### src/rtl/seven_seg_scan_pkg.sv
// Shared constants and types for the seven-segment scan observer.
// Glyphs are active-low {dp,g,f,e,d,c,b,a} with the decimal point off.
package seven_seg_scan_pkg;

  localparam logic [7:0] GLYPH_0 = 8'hC0;
  localparam logic [7:0] GLYPH_1 = 8'hF9;
  localparam logic [7:0] GLYPH_2 = 8'hA4;
  localparam logic [7:0] GLYPH_3 = 8'hB0;
  localparam logic [7:0] GLYPH_4 = 8'h99;
  localparam logic [7:0] GLYPH_5 = 8'h92;
  localparam logic [7:0] GLYPH_6 = 8'h82;
  localparam logic [7:0] GLYPH_7 = 8'hF8;
  localparam logic [7:0] GLYPH_8 = 8'h80;
  localparam logic [7:0] GLYPH_9 = 8'h90;

  // every segment dark (dp ignored by the decoder)
  localparam logic [7:0] SEG_ALL_OFF = 8'hFF;

  localparam logic [3:0] DIG_INVALID = 4'hF;
  localparam logic [3:0] DIG_BLANK   = 4'hA;

  typedef enum logic [1:0] {IDLE, SETTLE, HOLD} cap_state_e;

  typedef enum logic [2:0] {
    SEG_A, SEG_B, SEG_C, SEG_D, SEG_E, SEG_F, SEG_G, SEG_DP
  } seg_bit_e;

endpackage

### src/rtl/seg_glyph_lut.sv
// Seven-segment pattern to BCD decoder.
// Build option SEG_BLANK_EN: an all-dark pattern decodes to DIG_BLANK as a
// legal digit (blanked leading zeros); otherwise it is flagged illegal.
module seg_glyph_lut
  import seven_seg_scan_pkg::*;
(
  input  logic [6:0] pat,
  output logic [3:0] dig,
  output logic       illegal
);

  // match the pattern against the ten legal glyphs
  always_comb begin
    dig     = DIG_INVALID;
    illegal = 1'b1;
    case (pat)
      GLYPH_0[6:0]: begin dig = 4'd0; illegal = 1'b0; end
      GLYPH_1[6:0]: begin dig = 4'd1; illegal = 1'b0; end
      GLYPH_2[6:0]: begin dig = 4'd2; illegal = 1'b0; end
      GLYPH_3[6:0]: begin dig = 4'd3; illegal = 1'b0; end
      GLYPH_4[6:0]: begin dig = 4'd4; illegal = 1'b0; end
      GLYPH_5[6:0]: begin dig = 4'd5; illegal = 1'b0; end
      GLYPH_6[6:0]: begin dig = 4'd6; illegal = 1'b0; end
      GLYPH_7[6:0]: begin dig = 4'd7; illegal = 1'b0; end
      GLYPH_8[6:0]: begin dig = 4'd8; illegal = 1'b0; end
      GLYPH_9[6:0]: begin dig = 4'd9; illegal = 1'b0; end
`ifdef SEG_BLANK_EN
      SEG_ALL_OFF[6:0]: begin dig = DIG_BLANK; illegal = 1'b0; end
`else
`endif
      default: ;
    endcase
  end

endmodule

### src/rtl/seven_seg_scan_capture.sv
// Observer for a multiplexed seven-segment display bus. Synchronises the
// pins, waits for SETTLE_CYC identical samples on a single active anode,
// decodes the digit and publishes a frame once every digit was captured.
// Build option SEG_BLANK_EN (see seg_glyph_lut) accepts blanked digits.
module seven_seg_scan_capture
  import seven_seg_scan_pkg::*;
#(
  parameter int NUM_DIG     = 6,
  parameter int SETTLE_CYC  = 4,
  parameter int SYNC_STAGES = 2,
  parameter int TIMEOUT_CYC = 1048576
) (
  input  logic                 clk,
  input  logic                 rst_n,
  input  logic [7:0]           seg_in,
  input  logic [NUM_DIG-1:0]   an_in,
  output logic [4*NUM_DIG-1:0] digits_out,
  output logic [NUM_DIG-1:0]   dp_out,
  output logic [NUM_DIG-1:0]   invalid_out,
  output logic                 frame_valid,
  output logic                 anode_err,
  output logic                 stalled
);

  localparam int             TW         = $clog2(TIMEOUT_CYC + 1);
  localparam logic [TW-1:0]  TO_MAX     = TW'(TIMEOUT_CYC);
  localparam logic [7:0]     SETTLE_TGT = 8'(SETTLE_CYC);

  logic [SYNC_STAGES-1:0][7:0]         seg_pipe;
  logic [SYNC_STAGES-1:0][NUM_DIG-1:0] an_pipe;
  logic [7:0]                          s_seg, prev_seg;
  logic [NUM_DIG-1:0]                  s_an, prev_an, an_lo;
  logic                                one_hot, multi_hot, changed;

  cap_state_e state, state_nxt;
  logic [7:0] cnt, cnt_nxt;
  logic       cap;

  logic [3:0] lut_dig;
  logic       lut_ill;

  logic [NUM_DIG-1:0][3:0] sh_dig;
  logic [NUM_DIG-1:0]      sh_dp, sh_inv, mask, mask_nxt;
  logic                    pub_pend;
  logic [TW-1:0]           to_cnt;

  // input synchroniser; resets to the idle bus (all lines high)
  always_ff @(posedge clk or negedge rst_n) begin
    if (!rst_n) begin
      seg_pipe <= '1;
      an_pipe  <= '1;
    end else begin
      seg_pipe <= {seg_pipe[SYNC_STAGES-2:0], seg_in};
      an_pipe  <= {an_pipe[SYNC_STAGES-2:0], an_in};
    end
  end

  assign s_seg = seg_pipe[SYNC_STAGES-1];
  assign s_an  = an_pipe[SYNC_STAGES-1];

  // previous synchronised sample for stability detection
  always_ff @(posedge clk or negedge rst_n) begin
    if (!rst_n) begin
      prev_seg <= '1;
      prev_an  <= '1;
    end else begin
      prev_seg <= s_seg;
      prev_an  <= s_an;
    end
  end

  assign an_lo     = ~s_an;
  assign one_hot   = (an_lo != '0) && ((an_lo & (an_lo - NUM_DIG'(1))) == '0);
  assign multi_hot = (an_lo != '0) && !one_hot;
  assign changed   = (s_seg != prev_seg) || (s_an != prev_an);

  // settle FSM state register
  always_ff @(posedge clk or negedge rst_n) begin
    if (!rst_n) begin
      state <= IDLE;
      cnt   <= '0;
    end else begin
      state <= state_nxt;
      cnt   <= cnt_nxt;
    end
  end

  // settle FSM: count identical samples, capture once when the target is hit
  always_comb begin
    state_nxt = state;
    cnt_nxt   = cnt;
    cap       = 1'b0;
    if (!one_hot) begin
      state_nxt = IDLE;
      cnt_nxt   = '0;
    end else begin
      case (state)
        IDLE:    begin state_nxt = SETTLE; cnt_nxt = 8'd1; end
        SETTLE:  cnt_nxt = changed ? 8'd1 : cnt + 8'd1;
        HOLD:    if (changed) begin state_nxt = SETTLE; cnt_nxt = 8'd1; end
        default: begin state_nxt = IDLE; cnt_nxt = '0; end
      endcase
      if (state_nxt == SETTLE && cnt_nxt == SETTLE_TGT) begin
        cap       = 1'b1;
        state_nxt = HOLD;
        cnt_nxt   = '0;
      end
    end
  end

  seg_glyph_lut u_lut (
    .pat     (s_seg[6:0]),
    .dig     (lut_dig),
    .illegal (lut_ill)
  );

  // a publish clears the mask first so a same-cycle capture starts the next frame
  always_comb begin
    mask_nxt = pub_pend ? '0 : mask;
    if (cap) mask_nxt = mask_nxt | an_lo;
  end

  // shadow frame: capture writes the selected digit, later recaptures overwrite
  always_ff @(posedge clk or negedge rst_n) begin
    if (!rst_n) begin
      sh_dig   <= '0;
      sh_dp    <= '0;
      sh_inv   <= '0;
      mask     <= '0;
      pub_pend <= 1'b0;
    end else begin
      for (int i = 0; i < NUM_DIG; i++) begin
        if (cap && an_lo[i]) begin
          sh_dig[i] <= lut_dig;
          sh_dp[i]  <= ~s_seg[SEG_DP];
          sh_inv[i] <= lut_ill;
        end
      end
      mask     <= mask_nxt;
      pub_pend <= cap && (&mask_nxt);
    end
  end

  // published frame, updated only one cycle after the completing capture
  always_ff @(posedge clk or negedge rst_n) begin
    if (!rst_n) begin
      digits_out  <= '0;
      dp_out      <= '0;
      invalid_out <= '0;
      frame_valid <= 1'b0;
    end else begin
      frame_valid <= pub_pend;
      if (pub_pend) begin
        digits_out  <= sh_dig;
        dp_out      <= sh_dp;
        invalid_out <= sh_inv;
      end
    end
  end

  // sticky flag for overlapping anodes
  always_ff @(posedge clk or negedge rst_n) begin
    if (!rst_n) anode_err <= 1'b0;
    else if (multi_hot) anode_err <= 1'b1;
  end

  // saturating no-capture counter
  always_ff @(posedge clk or negedge rst_n) begin
    if (!rst_n) to_cnt <= '0;
    else if (cap) to_cnt <= '0;
    else if (to_cnt != TO_MAX) to_cnt <= to_cnt + TW'(1);
  end

  assign stalled = (to_cnt >= TO_MAX);

endmodule

### config.mk
export PLATFORM = ihp-sg13g2
export DESIGN_NAME = seven_seg_scan_capture
export DESIGN_NICKNAME = d
export VERILOG_FILES = /design/src/rtl/seven_seg_scan_pkg.sv /design/src/rtl/seg_glyph_lut.sv /design/src/rtl/seven_seg_scan_capture.sv
export SDC_FILE = /design/constraint.sdc
export NUM_CORES = 1
export LEC_CHECK = 0
export ABC_AREA = 1
export BUFFER_PORTS_ARGS = -buffer_cell sg13g2_buf_2
export CAP_MARGIN = 10
export CORE_MARGIN = 17
export CORE_UTILIZATION = 60
export CTS_CLUSTER_DIAMETER = 30
export DETAILED_ROUTE_END_ITERATION = 16
export PLACE_DENSITY = 0.87
export SKIP_LAST_GASP = 1
export SYNTH_ARGS = -nofsm -noshare
export SYNTH_HDL_FRONTEND = slang
export SYNTH_SLANG_ARGS = --single-unit
### constraint.sdc
create_clock -name clk -period 3.31 [get_ports clk]
set_clock_uncertainty 0.05 [all_clocks]
set_input_delay 0.662 -clock clk [delete_from_list [all_inputs] [get_ports clk]]
set_output_delay 0.662 -clock clk [all_outputs]
set_load 0.02 [all_outputs]
### ihp-sg13g2_excerpts/config.mk
# Excerpt of ihp-sg13g2/config.mk
# A value set with ?= is a default, which the design's own settings replace.
export DONT_USE_CELLS += \
sg13g2_lgcp_1 \
sg13g2_sighold \
sg13g2_slgcp_1 \
sg13g2_dfrbp_2
export MIN_ROUTING_LAYER    ?= Metal2
export MAX_ROUTING_LAYER    ?= Metal5
### ihp-sg13g2_excerpts/tech.lef
# Excerpt of ihp-sg13g2/lef/sg13g2_tech.lef
LAYER Metal2
  TYPE ROUTING ;
  DIRECTION VERTICAL ;
  PITCH 0.48 ;
  WIDTH 0.20 ;
END Metal2
LAYER Metal3
  TYPE ROUTING ;
  DIRECTION HORIZONTAL ;
  PITCH 0.42 ;
  WIDTH 0.20 ;
END Metal3
LAYER Metal4
  TYPE ROUTING ;
  DIRECTION VERTICAL ;
  PITCH 0.48 ;
  WIDTH 0.20 ;
END Metal4
LAYER Metal5
  TYPE ROUTING ;
  DIRECTION HORIZONTAL ;
  PITCH 0.42 ;
  WIDTH 0.20 ;
END Metal5
# Excerpt of ihp-sg13g2/lef/sg13g2_stdcell.lef
SITE CoreSite
  CLASS CORE ;
  SIZE 0.48 BY 3.78 ;
END CoreSite
### ihp-sg13g2_excerpts/setRC.tcl
# Excerpt of ihp-sg13g2/setRC.tcl
# kohm/um and pF/um, for estimates until the routed wires are extracted.
set_layer_rc -layer Metal2 -resistance 2.53519E-03 -capacitance 1.69121E-04
set_layer_rc -layer Metal3 -resistance 1.54329E-03 -capacitance 1.82832E-04
set_layer_rc -layer Metal4 -resistance 6.31424E-04 -capacitance 1.66454E-04
set_layer_rc -layer Metal5 -resistance 6.84051E-04 -capacitance 8.57431E-05
set_wire_rc -signal -resistance 2.07259E-03 -capacitance 1.73072E-04
set_wire_rc -clock -resistance 2.48603E-03 -capacitance 1.44812E-04
### ihp-sg13g2_excerpts/cells.lib
/* An excerpt, not the whole library; the values are those that the flow read. Cells: for some kinds
   of gate, the type with the most instances after synthesis of the first run. It also covers part
   of the worst setup path after layout of the first run. Delay tables are given for some arcs of
   that path, cut to the rows and columns near its slews and loads. Where several tables fit an
   arc's edges, the slowest sets its delay; tables that set no delay on this path are left out.
   Everything else is left out. */
/* ihp-sg13g2/lib/sg13g2_stdcell_typ_1p20V_25C.lib */
library (sg13g2_stdcell_typ_1p20V_25C) {
  delay_model : table_lookup;
  capacitive_load_unit (1,pf);
  leakage_power_unit : "1pW";
  time_unit : "1ns";
  voltage_unit : "1V";
  input_threshold_pct_fall : 50;
  input_threshold_pct_rise : 50;
  nom_temperature : 25;
  nom_voltage : 1.2;
  output_threshold_pct_fall : 50;
  output_threshold_pct_rise : 50;
  slew_lower_threshold_pct_fall : 20;
  slew_lower_threshold_pct_rise : 20;
  slew_upper_threshold_pct_fall : 80;
  slew_upper_threshold_pct_rise : 80;
  operating_conditions (sg13g2_stdcell_typ_1p20V_25C) {
    process : 1;
    temperature : 25;
    voltage : 1.2;
  }
  lu_table_template (TIMING_DELAY_7x7ds1) {
    variable_1 : input_net_transition;
    variable_2 : total_output_net_capacitance;
  }
  cell (sg13g2_and2_1) {
    area : 9.072;
    pin (X) {
      direction : "output";
      function : "(A*B)";
      timing () {
        related_pin : "A";
        timing_sense : positive_unate;
        timing_type : combinational;
        cell_rise (TIMING_DELAY_7x7ds1) {
          index_1 ("0.0186, 0.0966, 0.174");
          index_2 ("0.001, 0.0234, 0.039");
          values ( \
            "0.0662975, 0.135082, 0.178785", \
            "0.0984872, 0.168245, 0.211872", \
            "0.119611, 0.190195, 0.234048" \
          );
        }
      }
    }
    pin (A) {
      direction : "input";
      capacitance : 0.00254256;
      rise_capacitance : 0.00254437;
      fall_capacitance : 0.00254074;
    }
    pin (B) {
      direction : "input";
      capacitance : 0.00253612;
      rise_capacitance : 0.0025895;
      fall_capacitance : 0.00248274;
    }
  }
  cell (sg13g2_buf_1) {
    area : 7.2576;
    pin (X) {
      direction : "output";
      function : "A";
      timing () {
        related_pin : "A";
        timing_sense : positive_unate;
        timing_type : combinational;
        cell_rise (TIMING_DELAY_7x7ds1) {
          index_1 ("0.0966, 0.174");
          index_2 ("0.0234, 0.039, 0.0648");
          values ( \
            "0.149228, 0.192875, 0.26469", \
            "0.170779, 0.214343, 0.286279" \
          );
        }
      }
    }
    pin (A) {
      direction : "input";
      capacitance : 0.00226339;
      rise_capacitance : 0.00229273;
      fall_capacitance : 0.00223405;
    }
  }
  cell (sg13g2_dfrbpq_1) {
    area : 48.9888;
    cell_leakage_power : 510.516;
    pin (Q) {
      direction : "output";
      function : "IQ";
      timing () {
        related_pin : "CLK";
        timing_sense : non_unate;
        timing_type : rising_edge;
        cell_rise (TIMING_DELAY_7x7ds1) {
          index_1 ("0.0186, 0.0966");
          index_2 ("0.0234, 0.039, 0.0648");
          values ( \
            "0.221556, 0.264872, 0.336742", \
            "0.259702, 0.303134, 0.374646" \
          );
        }
      }
    }
    pin (CLK) {
      direction : "input";
      capacitance : 0.00276968;
      rise_capacitance : 0.00296935;
      fall_capacitance : 0.00253673;
    }
    pin (D) {
      direction : "input";
      capacitance : 0.00141962;
      rise_capacitance : 0.00140953;
      fall_capacitance : 0.00142972;
    }
    pin (RESET_B) {
      direction : "input";
      capacitance : 0.00508666;
      rise_capacitance : 0.00509659;
      fall_capacitance : 0.00507838;
    }
    ff (IQ,IQN) {
      clear : "RESET_B'";
      clocked_on : "CLK";
      next_state : "D";
    }
  }
  cell (sg13g2_inv_1) {
    area : 5.4432;
    cell_leakage_power : 63.0032;
    pin (Y) {
      direction : "output";
      function : "!(A)";
    }
    pin (A) {
      direction : "input";
      capacitance : 0.00286745;
      rise_capacitance : 0.0029192;
      fall_capacitance : 0.00281571;
    }
  }
  cell (sg13g2_nand2_1) {
    area : 7.2576;
    cell_leakage_power : 81.2456;
    pin (Y) {
      direction : "output";
      function : "!(A*B)";
    }
    pin (A) {
      direction : "input";
      capacitance : 0.00288593;
      rise_capacitance : 0.00292764;
      fall_capacitance : 0.00284422;
    }
    pin (B) {
      direction : "input";
      capacitance : 0.00297812;
      rise_capacitance : 0.00309603;
      fall_capacitance : 0.0028602;
    }
  }
  cell (sg13g2_o21ai_1) {
    area : 9.072;
    pin (Y) {
      direction : "output";
      function : "!((A1+A2)*B1)";
      timing () {
        related_pin : "B1";
        timing_sense : negative_unate;
        timing_type : combinational;
        when : "(!A1 * A2)";
        cell_rise (TIMING_DELAY_7x7ds1) {
          index_1 ("0.0186, 0.0966, 0.174");
          index_2 ("0.001, 0.0234");
          values ( \
            "0.0262113, 0.103863", \
            "0.049992, 0.147256", \
            "0.0625123, 0.18345" \
          );
        }
      }
    }
    pin (A1) {
      direction : "input";
      capacitance : 0.00337155;
      rise_capacitance : 0.00346418;
      fall_capacitance : 0.00327892;
    }
    pin (A2) {
      direction : "input";
      capacitance : 0.0033406;
      rise_capacitance : 0.00352754;
      fall_capacitance : 0.00315366;
    }
    pin (B1) {
      direction : "input";
      capacitance : 0.00320963;
      rise_capacitance : 0.00329962;
      fall_capacitance : 0.00311964;
    }
  }
}
Word-level counts from Yosys, hierarchy flattened --
Index checks and enable logic that the tools add are counted.
Cells by class: add/subtract/negate cells 3, magnitude comparators 1, equality and inequality tests 16, muxes and demuxes 19, bitwise logic cells 4, reduce and logical (&&, ||, !) cells 19
Operators by type and width (count):
- 21-bit 2-to-1 mux | 2
- 8-bit 2-to-1 mux | 5
- 4-bit case mux with 10 select lines | 1
- 8-bit case mux with 3 select lines | 1
- 21-bit by 1-bit adder with 21-bit output, second input constant | 1
- 7-bit by 5-bit equality test with 1-bit output, second input constant | 3
- 7-bit equality test, second input constant | 3
- 21-bit >= comparator, second input constant | 1
- 21-bit != test, second input constant | 1
- 7-bit by 6-bit equality test with 1-bit output, second input constant | 2
- 6-bit 2-to-1 mux | 2
- 1-bit logical AND | 10
- 10-bit OR reduction | 1
- 8-bit by 1-bit adder with 8-bit output, second input constant | 1
- 8-bit by 3-bit equality test with 1-bit output, second input constant | 1
- 2-bit 2-to-1 mux | 4
- 8-bit != test | 1
- 7-bit by 2-bit equality test with 1-bit output, second input constant | 1
- 7-bit logical NOT | 1
- 6-bit AND | 1
- 6-bit logical NOT | 1
- 6-bit != test | 1
- 6-bit inverter | 1
- 6-bit OR | 1
- 12 further kinds | 15
Word-level totals: flip-flop bits (word level) 154, bits of input ports 16

Logic depth before layout (Yosys ltp) --
Gate-level depths: netlist of the first run.
depth in word-level cells 13, gate-level depth with buffers 20, mapped depth without buffers 19

By module --
From an unflattened synthesis of the first run, not the netlist that was laid out.
Unflattened totals: cells, all modules 626, area total of the unflattened synthesis 11835.3 um2
By module, submodules not included:
- seven_seg_scan_capture | times used 1, cells an instance 581, area an instance 11465.2 um2, sequential area each 7544.3 um2
- seg_glyph_lut | times used 1, cells an instance 45, area an instance 370.1 um2, sequential area each 0.0 um2

Worst setup path after synthesis of the first run --
OpenSTA, ideal clock, no wires.
kind register -> register, start point register seg_pipe, in the netlist s_seg[7], end point register sh_inv[4], library setup time 126 ps, arrival time 1516 ps, data required time 3134 ps, path slack 1618 ps, cell stages (with the launch flop) 17, buffers on the path 2, clock period less this slack 1692 ps, cells stage by stage dfrbpq_1 > buf_4 > xnor2_1 > nand2_1 > nor2_1 > nand2_1 > nor2_2 > a21oi_1 > nor2_1 > nand2_1 > nor2_2 > and2_1 > nand2_1 > nor2_2 > buf_8 > nand2_1 > o21ai_1
On the way: cells in the longest elaborated chain, start to end 10, elaborated cells on any way between the ends 15, classes of those cells eq/ne: 3; mux: 9; reduce/logical: 3
Ends and longest elaborated chain:
- start, declared | line seven_seg_scan_capture.sv:29 | logic [SYNC_STAGES-1:0][7:0] seg_pipe;
- start signal, assigned | line seven_seg_scan_capture.sv:53 | seg_pipe <= {seg_pipe[SYNC_STAGES-2:0], seg_in};
- 8-bit != test * | line seven_seg_scan_capture.sv:75 | assign changed = (s_seg != prev_seg) || (s_an != prev_an);
- 1-bit logical OR * | line seven_seg_scan_capture.sv:75
- 8-bit 2-to-1 mux, or another cell as far along | line seven_seg_scan_capture.sv:100 | HOLD: if (changed) begin state_nxt = SETTLE; cnt_nxt = 8'd1; end
- 8-bit case mux with 3 select lines or 2-bit case mux with 3 select lines (tied branches) | line seven_seg_scan_capture.sv:97 | case (state)
- 8-bit 2-to-1 mux or 2-bit 2-to-1 mux (tied branches) | line seven_seg_scan_capture.sv:93 | if (!one_hot) begin
- 8-bit by 3-bit equality test with 1-bit output or 2-bit by 1-bit equality test with 1-bit output (tied branches) | line seven_seg_scan_capture.sv:103 | if (state_nxt == SETTLE && cnt_nxt == SETTLE_TGT) begin
- 1-bit logical AND * | line seven_seg_scan_capture.sv:103
- 1-bit 2-to-1 mux * | line seven_seg_scan_capture.sv:103
- 1-bit 2-to-1 mux * | line seven_seg_scan_capture.sv:93
- 1-bit logical AND * | line seven_seg_scan_capture.sv:133 | if (cap && an_lo[i]) begin
- end signal, assigned by index | line seven_seg_scan_capture.sv:136 | sh_inv[i] <= lut_ill;
- end, declared | line seven_seg_scan_capture.sv:43 | logic [NUM_DIG-1:0] sh_dp, sh_inv, mask, mask_nxt;
Mark *: on every way between the ends. The rest lies on a longest branch, timed or not. The select of a mux whose other input is x is not followed. A chain may end at the register's enable or synchronous reset.

Final worst setup path of the first run --
start point register cnt[0], end point register sh_dig[16] (netlist bit)
On the way: cells in the longest elaborated chain, start to end 9, elaborated cells on any way between the ends 10, classes of those cells add/sub: 1; eq/ne: 1; mux: 6; reduce/logical: 2
Ends and longest elaborated chain:
- start, declared | line seven_seg_scan_capture.sv:36 | logic [7:0] cnt, cnt_nxt;
- start signal, assigned | line seven_seg_scan_capture.sv:84 | cnt <= cnt_nxt;
- 8-bit by 1-bit adder with 8-bit output | line seven_seg_scan_capture.sv:99 | SETTLE: cnt_nxt = changed ? 8'd1 : cnt + 8'd1;
- 8-bit 2-to-1 mux | line seven_seg_scan_capture.sv:99
- 8-bit case mux with 3 select lines * | line seven_seg_scan_capture.sv:97
- 8-bit 2-to-1 mux * | line seven_seg_scan_capture.sv:93
- 8-bit by 3-bit equality test with 1-bit output * | line seven_seg_scan_capture.sv:103
- 1-bit logical AND * | line seven_seg_scan_capture.sv:103
- 1-bit 2-to-1 mux * | line seven_seg_scan_capture.sv:103
- 1-bit 2-to-1 mux * | line seven_seg_scan_capture.sv:93
- 1-bit logical AND * | line seven_seg_scan_capture.sv:133
- end signal, assigned by index | line seven_seg_scan_capture.sv:134 | sh_dig[i] <= lut_dig;
- end, declared | line seven_seg_scan_capture.sv:42 | logic [NUM_DIG-1:0][3:0] sh_dig;
Marks and branches as above.

Use of the excerpt's cells after synthesis of the first run --
Instances and area:
- dfrbpq_1 | count 154, total area 7544.3 um2
- nand2_1 | count 87, total area 631.4 um2
- inv_1 | count 73, total area 397.4 um2
- o21ai_1 | count 32, total area 290.3 um2
- buf_1 | count 8, total area 58.1 um2
- and2_1 | count 4, total area 36.3 um2
- other types (26) | count 250, total area 2772.3 um2
- all cells | count 608, total area 11730.0 um2

Cell delays on the worst setup path of the routed design of the first run --
Loads are pin plus wire capacitance. Wire resistance can move a delay away from a plain table lookup.
Start of the path: kind register -> register, clock arrival at the launching flip-flop 0.3605 ns
Arc by arc:
- dfrbpq_1 | arc CLK->Q, edge in and out rise->rise, input wire delay 0.0000 ns, input transition 0.0242 ns, output load 0.0268 pF, cell delay 0.2334 ns
- nand2_1 | arc A->Y, edge in and out rise->fall, input wire delay 0.0005 ns, input transition 0.1146 ns, output load 0.0106 pF, cell delay 0.1064 ns
- nor2_1 | arc B->Y, edge in and out fall->rise, input wire delay 0.0001 ns, input transition 0.0843 ns, output load 0.0148 pF, cell delay 0.1428 ns
- nand2_1 | arc A->Y, edge in and out rise->fall, input wire delay 0.0001 ns, input transition 0.1426 ns, output load 0.0147 pF, cell delay 0.1374 ns
- nor3_2 | arc C->Y, edge in and out fall->rise, input wire delay 0.0002 ns, input transition 0.1129 ns, output load 0.0116 pF, cell delay 0.1226 ns
- nand2_1 | arc A->Y, edge in and out rise->fall, input wire delay 0.0001 ns, input transition 0.1162 ns, output load 0.0149 pF, cell delay 0.1297 ns
- nand3_1 | arc C->Y, edge in and out fall->rise, input wire delay 0.0001 ns, input transition 0.1088 ns, output load 0.0061 pF, cell delay 0.0830 ns
- nand2_1 | arc A->Y, edge in and out rise->fall, input wire delay 0.0001 ns, input transition 0.0598 ns, output load 0.0147 pF, cell delay 0.1054 ns
- nand2_1 | arc A->Y, edge in and out fall->rise, input wire delay 0.0001 ns, input transition 0.0977 ns, output load 0.0174 pF, cell delay 0.1070 ns
- nand2_1 | arc A->Y, edge in and out rise->fall, input wire delay 0.0002 ns, input transition 0.0918 ns, output load 0.0117 pF, cell delay 0.1047 ns
- nor2_2 | arc B->Y, edge in and out fall->rise, input wire delay 0.0001 ns, input transition 0.0861 ns, output load 0.0216 pF, cell delay 0.1222 ns
- and2_1 | arc A->X, edge in and out rise->rise, input wire delay 0.0001 ns, input transition 0.1118 ns, output load 0.0160 pF, cell delay 0.1495 ns
- nand2_1 | arc A->Y, edge in and out rise->fall, input wire delay 0.0002 ns, input transition 0.0788 ns, output load 0.0121 pF, cell delay 0.1012 ns
- nor2_2 | arc B->Y, edge in and out fall->rise, input wire delay 0.0001 ns, input transition 0.0862 ns, output load 0.0366 pF, cell delay 0.1678 ns
- buf_1 | arc A->X, edge in and out rise->rise, input wire delay 0.0004 ns, input transition 0.1667 ns, output load 0.0274 pF, cell delay 0.1798 ns
- nand2b_1 | arc B->Y, edge in and out rise->fall, input wire delay 0.0003 ns, input transition 0.1184 ns, output load 0.0064 pF, cell delay 0.0919 ns
- o21ai_1 | arc B1->Y, edge in and out fall->rise, input wire delay 0.0001 ns, input transition 0.0586 ns, output load 0.0032 pF, cell delay 0.0470 ns
End of the path: arrival time 2.4952 ns, data required time 3.4931 ns, path slack 0.9979 ns

==> flow_summary_export.csv, run 1 <==
group,metric,value,unit
synthesis,synthXorXnorAreaFrac,1.86,%
synthesis,syn_avg_cell_area,19.3,µm²
setup_path,rr_endpoint,"sh_dig[16]",
setup_path,required,3.49,ns
timing,finalHoldViolations,0,
setup_path,r2r_cells,16,
cells_and_area,nets,751,
global_route,grt_start_max_net_pins,17,
timing,worst_hold_slack,0.135,ns
setup_path,cpMostUsedCell,"nand2_1",
synthesis,synth_compound_area_share,4.72,%
clock_network,ctsHtreeMaxLevel,5,
clock_network,cts_sinks,154,
cells_and_area,final_common_cell,"dfrbpq_1",
drt,vias,4712,
floorplanning,rows,36,
floorplanning,start_util,61.9,%
timing,drv_fanout,1,
setup_path,endpoint_kind,"flop",
setup_path,critical_path.max_fanout,7,
power,p_sw,0.000686,W
drt,via_per_inst,6.38,
global_route,globalRoute.totalOverflow,0,
clock_network,cts_setup_buffers,0,
timing,slew_headroom,81.5,%
placement,dp_cells,684,
setup_path,crit_path_start,"cnt[0]",
outcome,status,"complete, but fails checks",
drt,wl_per_cell,26.4,µm
synthesis,synth-simple-area-share,17.7,%
setup_path,r2r-start,"cnt[0]",
power,p_leak,436,nW
placement,place.gp.congestion,0.493,
floorplanning,core-area,18900,µm²
drt,first_pass_iters,5,
clock_network,cts_max_path_buffers,3,
drt,wl,19500,µm
cells_and_area,final_cell_mix,"dfrbpq_1, nand2_1, inv_1",
synthesis,synth_comb_area_leader,"simple AND/OR/NAND/NOR gates",
setup_path,slowest_delay,0.23,ns
synthesis,syn_nets,624,
synthesis,synthesis.area,11700,µm²
placement,dp_hpwl,13200,µm
floorplanning,dieWidth,174,µm
synthesis,synthCells,608,
synthesis,yosysWarnings,1,
power,clkPwrFrac,44.0,%
timing,max_clock_freq,433,MHz
cells_and_area,n_fill_cell,719,
power,swShare,14.7,%
job,drv_cap,0,
clock_network,holdBufCountCts,0,
setup_path,crit_type,"flop to flop",
power,pwr-share-seq,54.3,%
global_route,track_usage,8.92,%
synthesis,synth_mux_area_share,6.50,%
drt,drc,0,
clock_network,clk_pin_slew,0.03,ns
timing,period_share,69.9,%
cells_and_area,layout-drive-gt1-share,16.9,%
global_route,antenna_found_initial,0,
placement,post-place-ws,1.14,ns
clock_network,cts.repair.resized,0,
floorplanning,die_h,174,µm
power,ir_drop,6210,µV
clock_network,numCtsBuffers,49,
timing,fin_crit,2.31,ns
floorplanning,die_area,30200,µm²
global_route,grt_pass1_wl,31300,µm
floorplanning,pin_count,55,
power,p_int,0.00398,W
power,comb_power_share,1.7,%
drt,postRouteAntennaNets,0,
timing,maxSlewViolCount,0,
power,powerDensity,336,nW/µm²
timing,worstMarginPinSlew,0.464,ns
outcome,violations,"fanout limit",
clock_network,clk_latency,0.36,ns
setup_path,start_kind,"flop",
clock_network,cts_root_buf,"buf_8",
setup_path,critPathSlowestCell,"dfrbpq_1",
synthesis,ys_ff_latch,154,
setup_path,endpoint,"sh_dig[16]",
cells_and_area,area_growth,18.3,%
drt,drt_iter0_drc,441,
cells_and_area,n_antenna_cell,0,
hold_path,hold_class,"flop to flop",
timing,setup_viol,0,
clock_network,cts_tree,"done",
setup_path,critical_path_arrival,2.50,ns
cells_and_area,finalNonFillerCells,739,
placement,io_buffers,54,
floorplanning,nWellTaps,0,
synthesis,ys_seq_area_share,64.3,%
timing,setup_tns,0,ns
setup_path,r2r_slack,1.0,ns
setup_path,path_cells,"nand2_1 -> nor2_1 -> nand2_1 -> nor3_2 -> nand2_1 -> nand3_1 -> nand2_1 -> nand2_1 -> nand2_1 -> nor2_2 -> and2_1 -> nand2_1 -> nor2_2 -> buf_1 -> nand2b_1 -> o21ai_1",
timing,setup_ws,0.998,ns
timing,rsz0062_at_grt,"no",
global_route,grt_pass1_vias,4720,
synthesis,synthDistinctLibCells,32,
==> worst min-delay path by stage <==
stage                           start        to  slack [ns]  depth (start not counted)
after floorplan            an_pipe[0]   s_an[0]        0.13                          0
after global placement    seg_pipe[1]  s_seg[1]        0.13                          0
after detailed placement  seg_pipe[1]  s_seg[1]        0.13                          0
after CTS                  an_pipe[0]   s_an[0]        0.14                          0
after global routing      seg_pipe[4]  s_seg[4]        0.14                          0
final                      an_pipe[0]   s_an[0]        0.13                          0
==> synth_stat cells <==
| cell | instances | area, µm² |
|---|---|---|
| dfrbpq_1 | 154 | 7540 |
| nand2_1 | 87 | 631 |
| inv_1 | 73 | 397 |
| nor2_1 | 60 | 435 |
| mux2_1 | 42 | 762 |
| o21ai_1 | 32 | 290 |
| a21oi_1 | 24 | 218 |
| nor3_1 | 21 | 191 |
| nand3_1 | 16 | 145 |
| xnor2_1 | 10 | 145 |
| nor2b_1 | 9 | 81.6 |
| nor4_1 | 9 | 98.0 |
| buf_1 | 8 | 58.1 |
| buf_2 | 8 | 72.6 |
| nand4_1 | 8 | 87.1 |
| nor2_2 | 8 | 87.1 |
| nand2b_1 | 6 | 54.4 |
| xor2_1 | 5 | 72.6 |
| and2_1 | 4 | 36.3 |
| nand2_2 | 4 | 43.5 |
| a22oi_1 | 3 | 32.5 |
| nor2b_2 | 3 | 38.1 |
| nor3_2 | 3 | 49.0 |
| and3_1 | 2 | 25.4 |
| nor4_2 | 2 | 43.5 |
| a21o_1 | 1 | 12.7 |
| buf_4 | 1 | 14.5 |
| buf_8 | 1 | 23.6 |
| inv_2 | 1 | 7.26 |
| nand3b_1 | 1 | 12.7 |
| or2_1 | 1 | 9.07 |
| or2_2 | 1 | 10.9 |
==> final cells by class <==
cell class              instances  area, µm²  area share [%]
repair buffers                 94        780            5.62
flip-flops and latches        154       7540            54.4
multi-input cells             362       3610            26.0
clock inverters                 6       32.7           0.235
clock buffers                  49       1500            10.8
inverters                      74        405            2.92
==> routing by layer <==
metal | GRT usage [%] | vias to the layer above | routed length [µm] | part of all wire [%]
Metal4 | 0.255 | 4 | 890 | 4.6
Metal5 | 0 | - | 24 | 0.12
Metal2 | 24.7 | 2171 | 10700 | 55
Metal3 | 12.3 | 165 | 7870 | 40
Metal1 | - | 2372 | - | -
==> sequential cells by signal, summed over array words and instances (netlist names) <==
register     count
s_an             6
mask             6
prev_seg         8
seg_pipe         8
to_cnt          21
pub_pend         1
frame_valid      1
state            2
sh_dig          24
anode_err        1
digits_out      24
sh_inv           6
dp_out           6
invalid_out      6
cnt              8
s_seg            8
an_pipe          6
prev_an          6
sh_dp            6
==> power by group through the flow <==
stage                logic, W  clock network, W  registers (W)
floorplan           0.0000350                 0        0.00255
global placement    0.0000723                 0        0.00255
detailed placement  0.0000761                 0        0.00255
CTS                 0.0000773           0.00207        0.00254
global route        0.0000862           0.00216        0.00254
finish              0.0000776           0.00206        0.00254
==> logic make-up (layout without fill, tap and decap cells) <==
group / after synthesis / count (layout)
mux: 42 / 42
buf+inv: 92 / 223
compound gates: 60 / 60
xor+xnor: 15 / 15
flops: 154 / 154
simple gates: 245 / 245
==> critical path, delay by kind of cell, from the launching register on <==
| kind | cells | cell delay [ns] |
|---|---|---|
| AND/OR/NAND/NOR | 14 | 1.67 |
| flip-flops | 1 | 0.23 |
| AO/OA/AOI/OAI | 1 | 0.05 |
| buffers and inverters | 1 | 0.18 |
==> through the flow <==
stage               area (µm²)  power [W]  util [%]
finish                   13900    0.00467      73.3
global route             13900    0.00478      73.3
CTS                      13900    0.00468      73.3
detailed placement       12300    0.00263      65.2
global placement         12300    0.00263      65.2
floorplan                11700    0.00259         -
(Power assumes the default switching activity.)
==> inputs of run 2 (changes only) <==
Settings changed: CORE_UTILIZATION 60 to 58, PLACE_DENSITY 0.87 to 0.84.
Clock period 3.31 ns to 2.4 ns, I/O delays scaled along.
==> run 2 against run 1 <==
Net effect:
- the flow still finishes with violations (fanout limit)
- via count decreased by 1.9%
- largest cell class unchanged
- register-to-register slack got worse by 0.80 ns
- sequential share of layout area decreased by 0.35 points
- flip-flop and latch count unchanged
- clock-buffer cell count unchanged
- combinational power increased by 39%
==> flow_summary_export.csv, run 2 (synthesis results as in run 1) <==
group,metric,value,unit
cells_and_area,layout-drive-gt1-share,17.5,%
timing,worstMarginPinSlew,0.397,ns
clock_network,holdBufCountCts,0,
cells_and_area,final_cell_mix,"dfrbpq_1, nand2_1, inv_1",
hold_path,min_path_cells,0,
placement,place.gp.congestion,0.479,
floorplanning,core-area,19800,µm²
timing,slew_headroom,84.2,%
setup_path,path_cells,"nand2_1 -> nor2_1 -> nand2_1 -> nor3_2 -> nand2_1 -> nand3_1 -> nand2_1 -> nand2_1 -> nand2_1 -> nor2_2 -> and2_1 -> nand2_1 -> inv_1 -> buf_1 -> nor3_1",
timing,maxSlewViolCount,0,
power,pwr-share-seq,54.4,%
global_route,track_usage,8.18,%
clock_network,cts_tree,"done",
setup_path,endpoint_kind,"flop",
setup_path,critical_path.max_fanout,8,
clock_network,ctsHtreeMaxLevel,5,
cells_and_area,n_antenna_cell,0,
drt,wl_per_cell,24.7,µm
floorplanning,die_area,31100,µm²
global_route,grt_pass1_wl,29600,µm
drt,wl,18500,µm
timing,setup_viol,0,
global_route,grt_start_max_net_pins,17,
setup_path,r2r_cells,15,
drt,drt_iter0_drc,373,
power,clkPwrFrac,43.9,%
timing,fin_crit,2.20,ns
power,ir_drop,7110,µV
cells_and_area,ff_latch_area,7540,µm²
timing,worst_hold_slack,0.138,ns
floorplanning,pin_count,55,
cells_and_area,area_growth,19.1,%
drt,postRouteAntennaNets,0,
power,finalPower,0.00642,W
global_route,globalRoute.totalOverflow,0,
power,p_sw,0.000931,W
power,comb_power_share,1.7,%
floorplanning,die_h,176,µm
cells_and_area,n_fill_cell,795,
placement,post-place-ws,0.198,ns
clock_network,numCtsBuffers,49,
floorplanning,dieWidth,176,µm
setup_path,r2r-start,"cnt[0]",
clock_network,cts_root_buf,"buf_8",
timing,drv_fanout,1,
clock_network,clk_pin_slew,0.03,ns
drt,first_pass_iters,4,
hold_path,hold_class,"flop to flop",
floorplanning,nWellTaps,0,
power,powerDensity,460,nW/µm²
drt,drc,0,
timing,setup_tns,0,ns
floorplanning,rows,37,
clock_network,cts_max_path_buffers,3,
timing,finalHoldViolations,0,
cells_and_area,largestRegisters,"digits_out x24, sh_dig x24, to_cnt x21",
setup_path,slowest_delay,0.22,ns
drt,vias,4621,
setup_path,critical_path_arrival,2.38,ns
drt,via_per_inst,6.16,
clock_network,clk_latency,0.36,ns
setup_path,rr_endpoint,"to_cnt[18]",
hold_path,min_from,"seg_pipe[1]",
cells_and_area,nets,762,
setup_path,crit_type,"flop to flop",
placement,dp_hpwl,13200,µm
timing,period_share,91.6,%
power,p_int,0.00549,W
setup_path,required,2.59,ns
outcome,violations,"fanout limit",
outcome,status,"complete, but fails checks",
power,p_leak,482,nW
job,drv_cap,0,
setup_path,start_kind,"flop",
hold_path,hold-path-endpoint,"s_seg[1]",
setup_path,critPathSlowestCell,"dfrbpq_1",
global_route,grt_pass1_vias,4628,
timing,setup_ws,0.201,ns
placement,io_buffers,54,
cells_and_area,multi_input_area,3610,µm²
floorplanning,start_util,59.2,%
power,swShare,14.5,%
setup_path,r2r_slack,0.20,ns
timing,max_clock_freq,455,MHz
clock_network,cts_sinks,154,
setup_path,cpMostUsedCell,"nand2_1",
cells_and_area,final_common_cell,"dfrbpq_1",
global_route,antenna_found_initial,0,
run 2: cell count changes in the layout (fill, tap and decap cells not counted), sizes merged:
cell and delta:
buf +11
run 2: timing repair:
| action | in CTS | in global routing |
|---|---|---|
| hold endpoints to repair | 0 | 0 |
| endpoints found under the setup margin | 0 | 8 |
| setup buffers | 0 | 6 |
| resized for setup | 0 | 1 |
run 2: how the worst max path moves through the flow:
stage             start    endpoint  slack [ns]  cells after the start
3_5_place_dp     cnt[0]   sh_inv[5]        0.20                     11
4_1_cts          cnt[0]  sh_dig[20]        0.11                     11
5_1_grt          cnt[0]  sh_dig[14]      -0.006                     13
6_report         cnt[0]  to_cnt[18]        0.20                     15
2_1_floorplan  s_seg[7]   sh_inv[4]        0.71                     16
3_3_place_gp   s_seg[4]  sh_dig[20]        0.37                     13
run 2: layout make-up:
cell class	count	share of cell area, %
repair buffers	105	6.23
inverters	74	2.90
clock inverters	6	0.234
multi-input cells	362	25.9
clock buffers	49	10.8
flip-flops and latches	154	54.0
run 2: worst max-delay path: cells and delay by family, from the launching register on:
kind | cells | cell delay (ns)
DFF | 1 | 0.22
buffers and inverters | 2 | 0.34
and+or+nand+nor | 13 | 1.45
run 2: layer usage:
layer   wire length (µm)  global-route usage [%]  vias up
Metal4               694                   0.233        4
Metal3              7760                    12.1      129
Metal2             10100                    21.5     2111
Metal5                33                       0        -
Metal1                 -                       -     2377
run 2: power groups by stage:
stage	clock network [W]	registers [W]	logic, W
after floorplan	0	0.00352	0.0000483
after global placement	0	0.00352	0.000103
after detailed placement	0	0.00352	0.000106
after CTS	0.00284	0.00350	0.000108
after global routing	0.00296	0.00350	0.000120
final	0.00282	0.00350	0.000108
run 2: stage by stage:
stage / std cells / utilization (%) / area (µm²)
3_5_place_dp: 689 / 62.5 / 12400
2_1_floorplan: 608 / - / 11700
3_3_place_gp: 689 / 62.5 / 12400
6_report: 750 / 70.5 / 14000
4_1_cts: 744 / 70.3 / 13900
5_1_grt: 750 / 70.5 / 14000
==> inputs of run 3 (changes only) <==
Settings changed: CELL_PAD_IN_SITES_DETAIL_PLACEMENT set to 2, CELL_PAD_IN_SITES_GLOBAL_PLACEMENT set to 2, CORE_UTILIZATION 58 to 41.
==> run 3 against run 2 <==
Net effect:
- the flow still finishes with violations (fanout limit)
- sequential share of layout area is 0.52 points lower
- combinational power grew 12%
- critical path depth decreased by 2
- first-iteration DRC count fell by 56%
- largest power group unchanged
- maximum frequency grew 0.58%
- die area rose by 33%
- clock power increased by 2%
- final area increased by 1.0%
- final cell count up 1.2%
- global-route usage shrank 0.36 points
==> flow_summary_export.csv, run 3 (synthesis results as in run 1) <==
group,metric,value,unit
cells_and_area,layout-drive-gt1-share,18.6,%
drt,drt_iter0_drc,165,
drt,via_per_inst,6.16,
clock_network,holdBufCountCts,0,
power,p_sw,0.000983,W
cells_and_area,final_util,50.3,%
cells_and_area,nets,771,
cells_and_area,n_fill_cell,1675,
timing,finalHoldViolations,0,
power,p_leak,952,nW
placement,dp_cells,698,
clock_network,cts_root_buf,"buf_8",
power,swShare,15.2,%
timing,max_clock_freq,457,MHz
timing,maxSlewViolCount,0,
setup_path,cpMostUsedCell,"nand2_1",
setup_path,crit_type,"flop to flop",
floorplanning,start_util,41.9,%
setup_path,crit_buf_inv,1,
timing,rsz0062_at_grt,"yes",
clock_network,cts_tree,"done",
floorplanning,nWellTaps,0,
drt,wl_metal4,216,µm
drt,first_pass_iters,4,
placement,dp_hpwl,16400,µm
clock_network,ctsHtreeMaxLevel,5,
placement,io_buffers,54,
clock_network,clk_latency,0.38,ns
cells_and_area,finalNonFillerCells,759,
setup_path,critical_path_arrival,2.38,ns
setup_path,start_kind,"flop",
placement,place.gp.congestion,0.503,
timing,period_share,91.1,%
power,powerDensity,460,nW/µm²
timing,fin_crit,2.19,ns
clock_network,cts_sinks,154,
hold_path,hold_class,"flop to flop",
floorplanning,dieWidth,203,µm
setup_path,critical_path.max_fanout,6,
global_route,grt_start_max_net_pins,17,
drt,wl_metal3,9520,µm
timing,worst_hold_slack,0.130,ns
clock_network,numCtsBuffers,49,
floorplanning,rows,44,
floorplanning,die_h,203,µm
cells_and_area,final_cell_mix,"dfrbpq_1, nand2_1, inv_1",
setup_path,critical_path.top_delay_family,"simple AND/OR/NAND/NOR gates",
floorplanning,core-area,28000,µm²
cells_and_area,final_common_cell,"dfrbpq_1",
clock_network,clk_pin_slew,0.03,ns
timing,setup_viol,0,
timing,slew_headroom,85.1,%
global_route,globalRoute.totalOverflow,0,
global_route,antenna_found_initial,0,
outcome,status,"complete, but fails checks",
drt,wirelength_metal2,13700,µm
setup_path,critPathSlowestCell,"nand4_1",
power,p_int,0.00550,W
global_route,grt_pass1_vias,5228,
power,comb_power_share,1.9,%
drt,wl_per_cell,30.8,µm
cells_and_area,area_growth,20.3,%
job,drv_cap,0,
power,pwr-share-seq,53.9,%
timing,drv_fanout,1,
global_route,track_usage,7.82,%
drt,vias,4678,
cells_and_area,largestRegisters,"digits_out x24, sh_dig x24, to_cnt x21",
timing,worstMarginPinSlew,0.373,ns
setup_path,path_cells,"nand2_1 -> nor2_2 -> nand2_1 -> nor3_2 -> nand2_2 -> nand3_1 -> nand2_1 -> nand2_1 -> nand2_1 -> nor2_2 -> nand4_1 -> buf_1 -> o21ai_1",
timing,setup_tns,0,ns
floorplanning,pin_count,55,
global_route,grt_pass1_wl,37400,µm
outcome,violations,"fanout limit",
setup_path,endpoint_kind,"flop",
floorplanning,die_area,41300,µm²
power,ir_drop,5700,µV
setup_path,required,2.59,ns
drt,drc,0,
cells_and_area,n_antenna_cell,0,
drt,wl,23400,µm
drt,postRouteAntennaNets,0,
clock_network,cts_max_path_buffers,3,
power,clkPwrFrac,44.2,%
setup_path,slowest_delay,0.34,ns
-- run 3: worst paths after layout --
kind | from | end | slack [ns] | cells past startpoint
setup / recovery | cnt[0] | sh_dig[0] | 0.21 | 13
hold / removal | seg_pipe[6] | s_seg[6] | 0.13 | 0
setup reg to reg | cnt[0] | sh_dig[0] | 0.21 | 13
hold reg to reg | seg_pipe[6] | s_seg[6] | 0.13 | 0
max in group asynchronous | rst_n | dp_out[4] | 1.29 | 4
min in group asynchronous | rst_n | to_cnt[9] | 0.31 | 1
-- run 3: cell type report --
class	instances	area, µm²	share of cell area [%]
Inverter	74	405	2.87
Clock buffer	49	1500	10.7
Clock inverter	6	32.7	0.231
Multi-Input combinational cell	362	3630	25.8
Timing Repair Buffer	114	987	7.00
Sequential cell	154	7550	53.5
-- run 3: routing by layer --
| layer | part of all wire (%) | GRT usage, % |
|---|---|---|
| Metal2 | 58 | 20.8 |
| Metal5 | 0 | 0 |
| Metal3 | 41 | 11.5 |
| Metal4 | 0.92 | 0 |
-- run 3: through the flow --
step | setup slack (ns) | instance area [µm²] | total power, W
3_3_place_gp | 0.0993 | 12500 | 0.00363
6_report | 0.214 | 14100 | 0.00649
4_1_cts | 0.101 | 14000 | 0.00651
2_1_floorplan | 0.708 | 11700 | 0.00357
3_5_place_dp | 0.0448 | 12500 | 0.00364
5_1_grt | -0.0500 | 14100 | 0.00666
-- run 3: what timing repair did --
item,in CTS,in global routing
pin swaps,1,2
setup buffers,1,6
setup endpoints to repair,5,28
resized for setup,0,8
-- run 3: power groups by stage --
stage | clock network [W] | registers [W] | logic (W)
floorplan | 0 | 0.00352 | 0.0000483
global placement | 0 | 0.00352 | 0.000111
detailed placement | 0 | 0.00352 | 0.000118
CTS | 0.00289 | 0.00350 | 0.000121
global route | 0.00302 | 0.00350 | 0.000136
finish | 0.00287 | 0.00350 | 0.000121
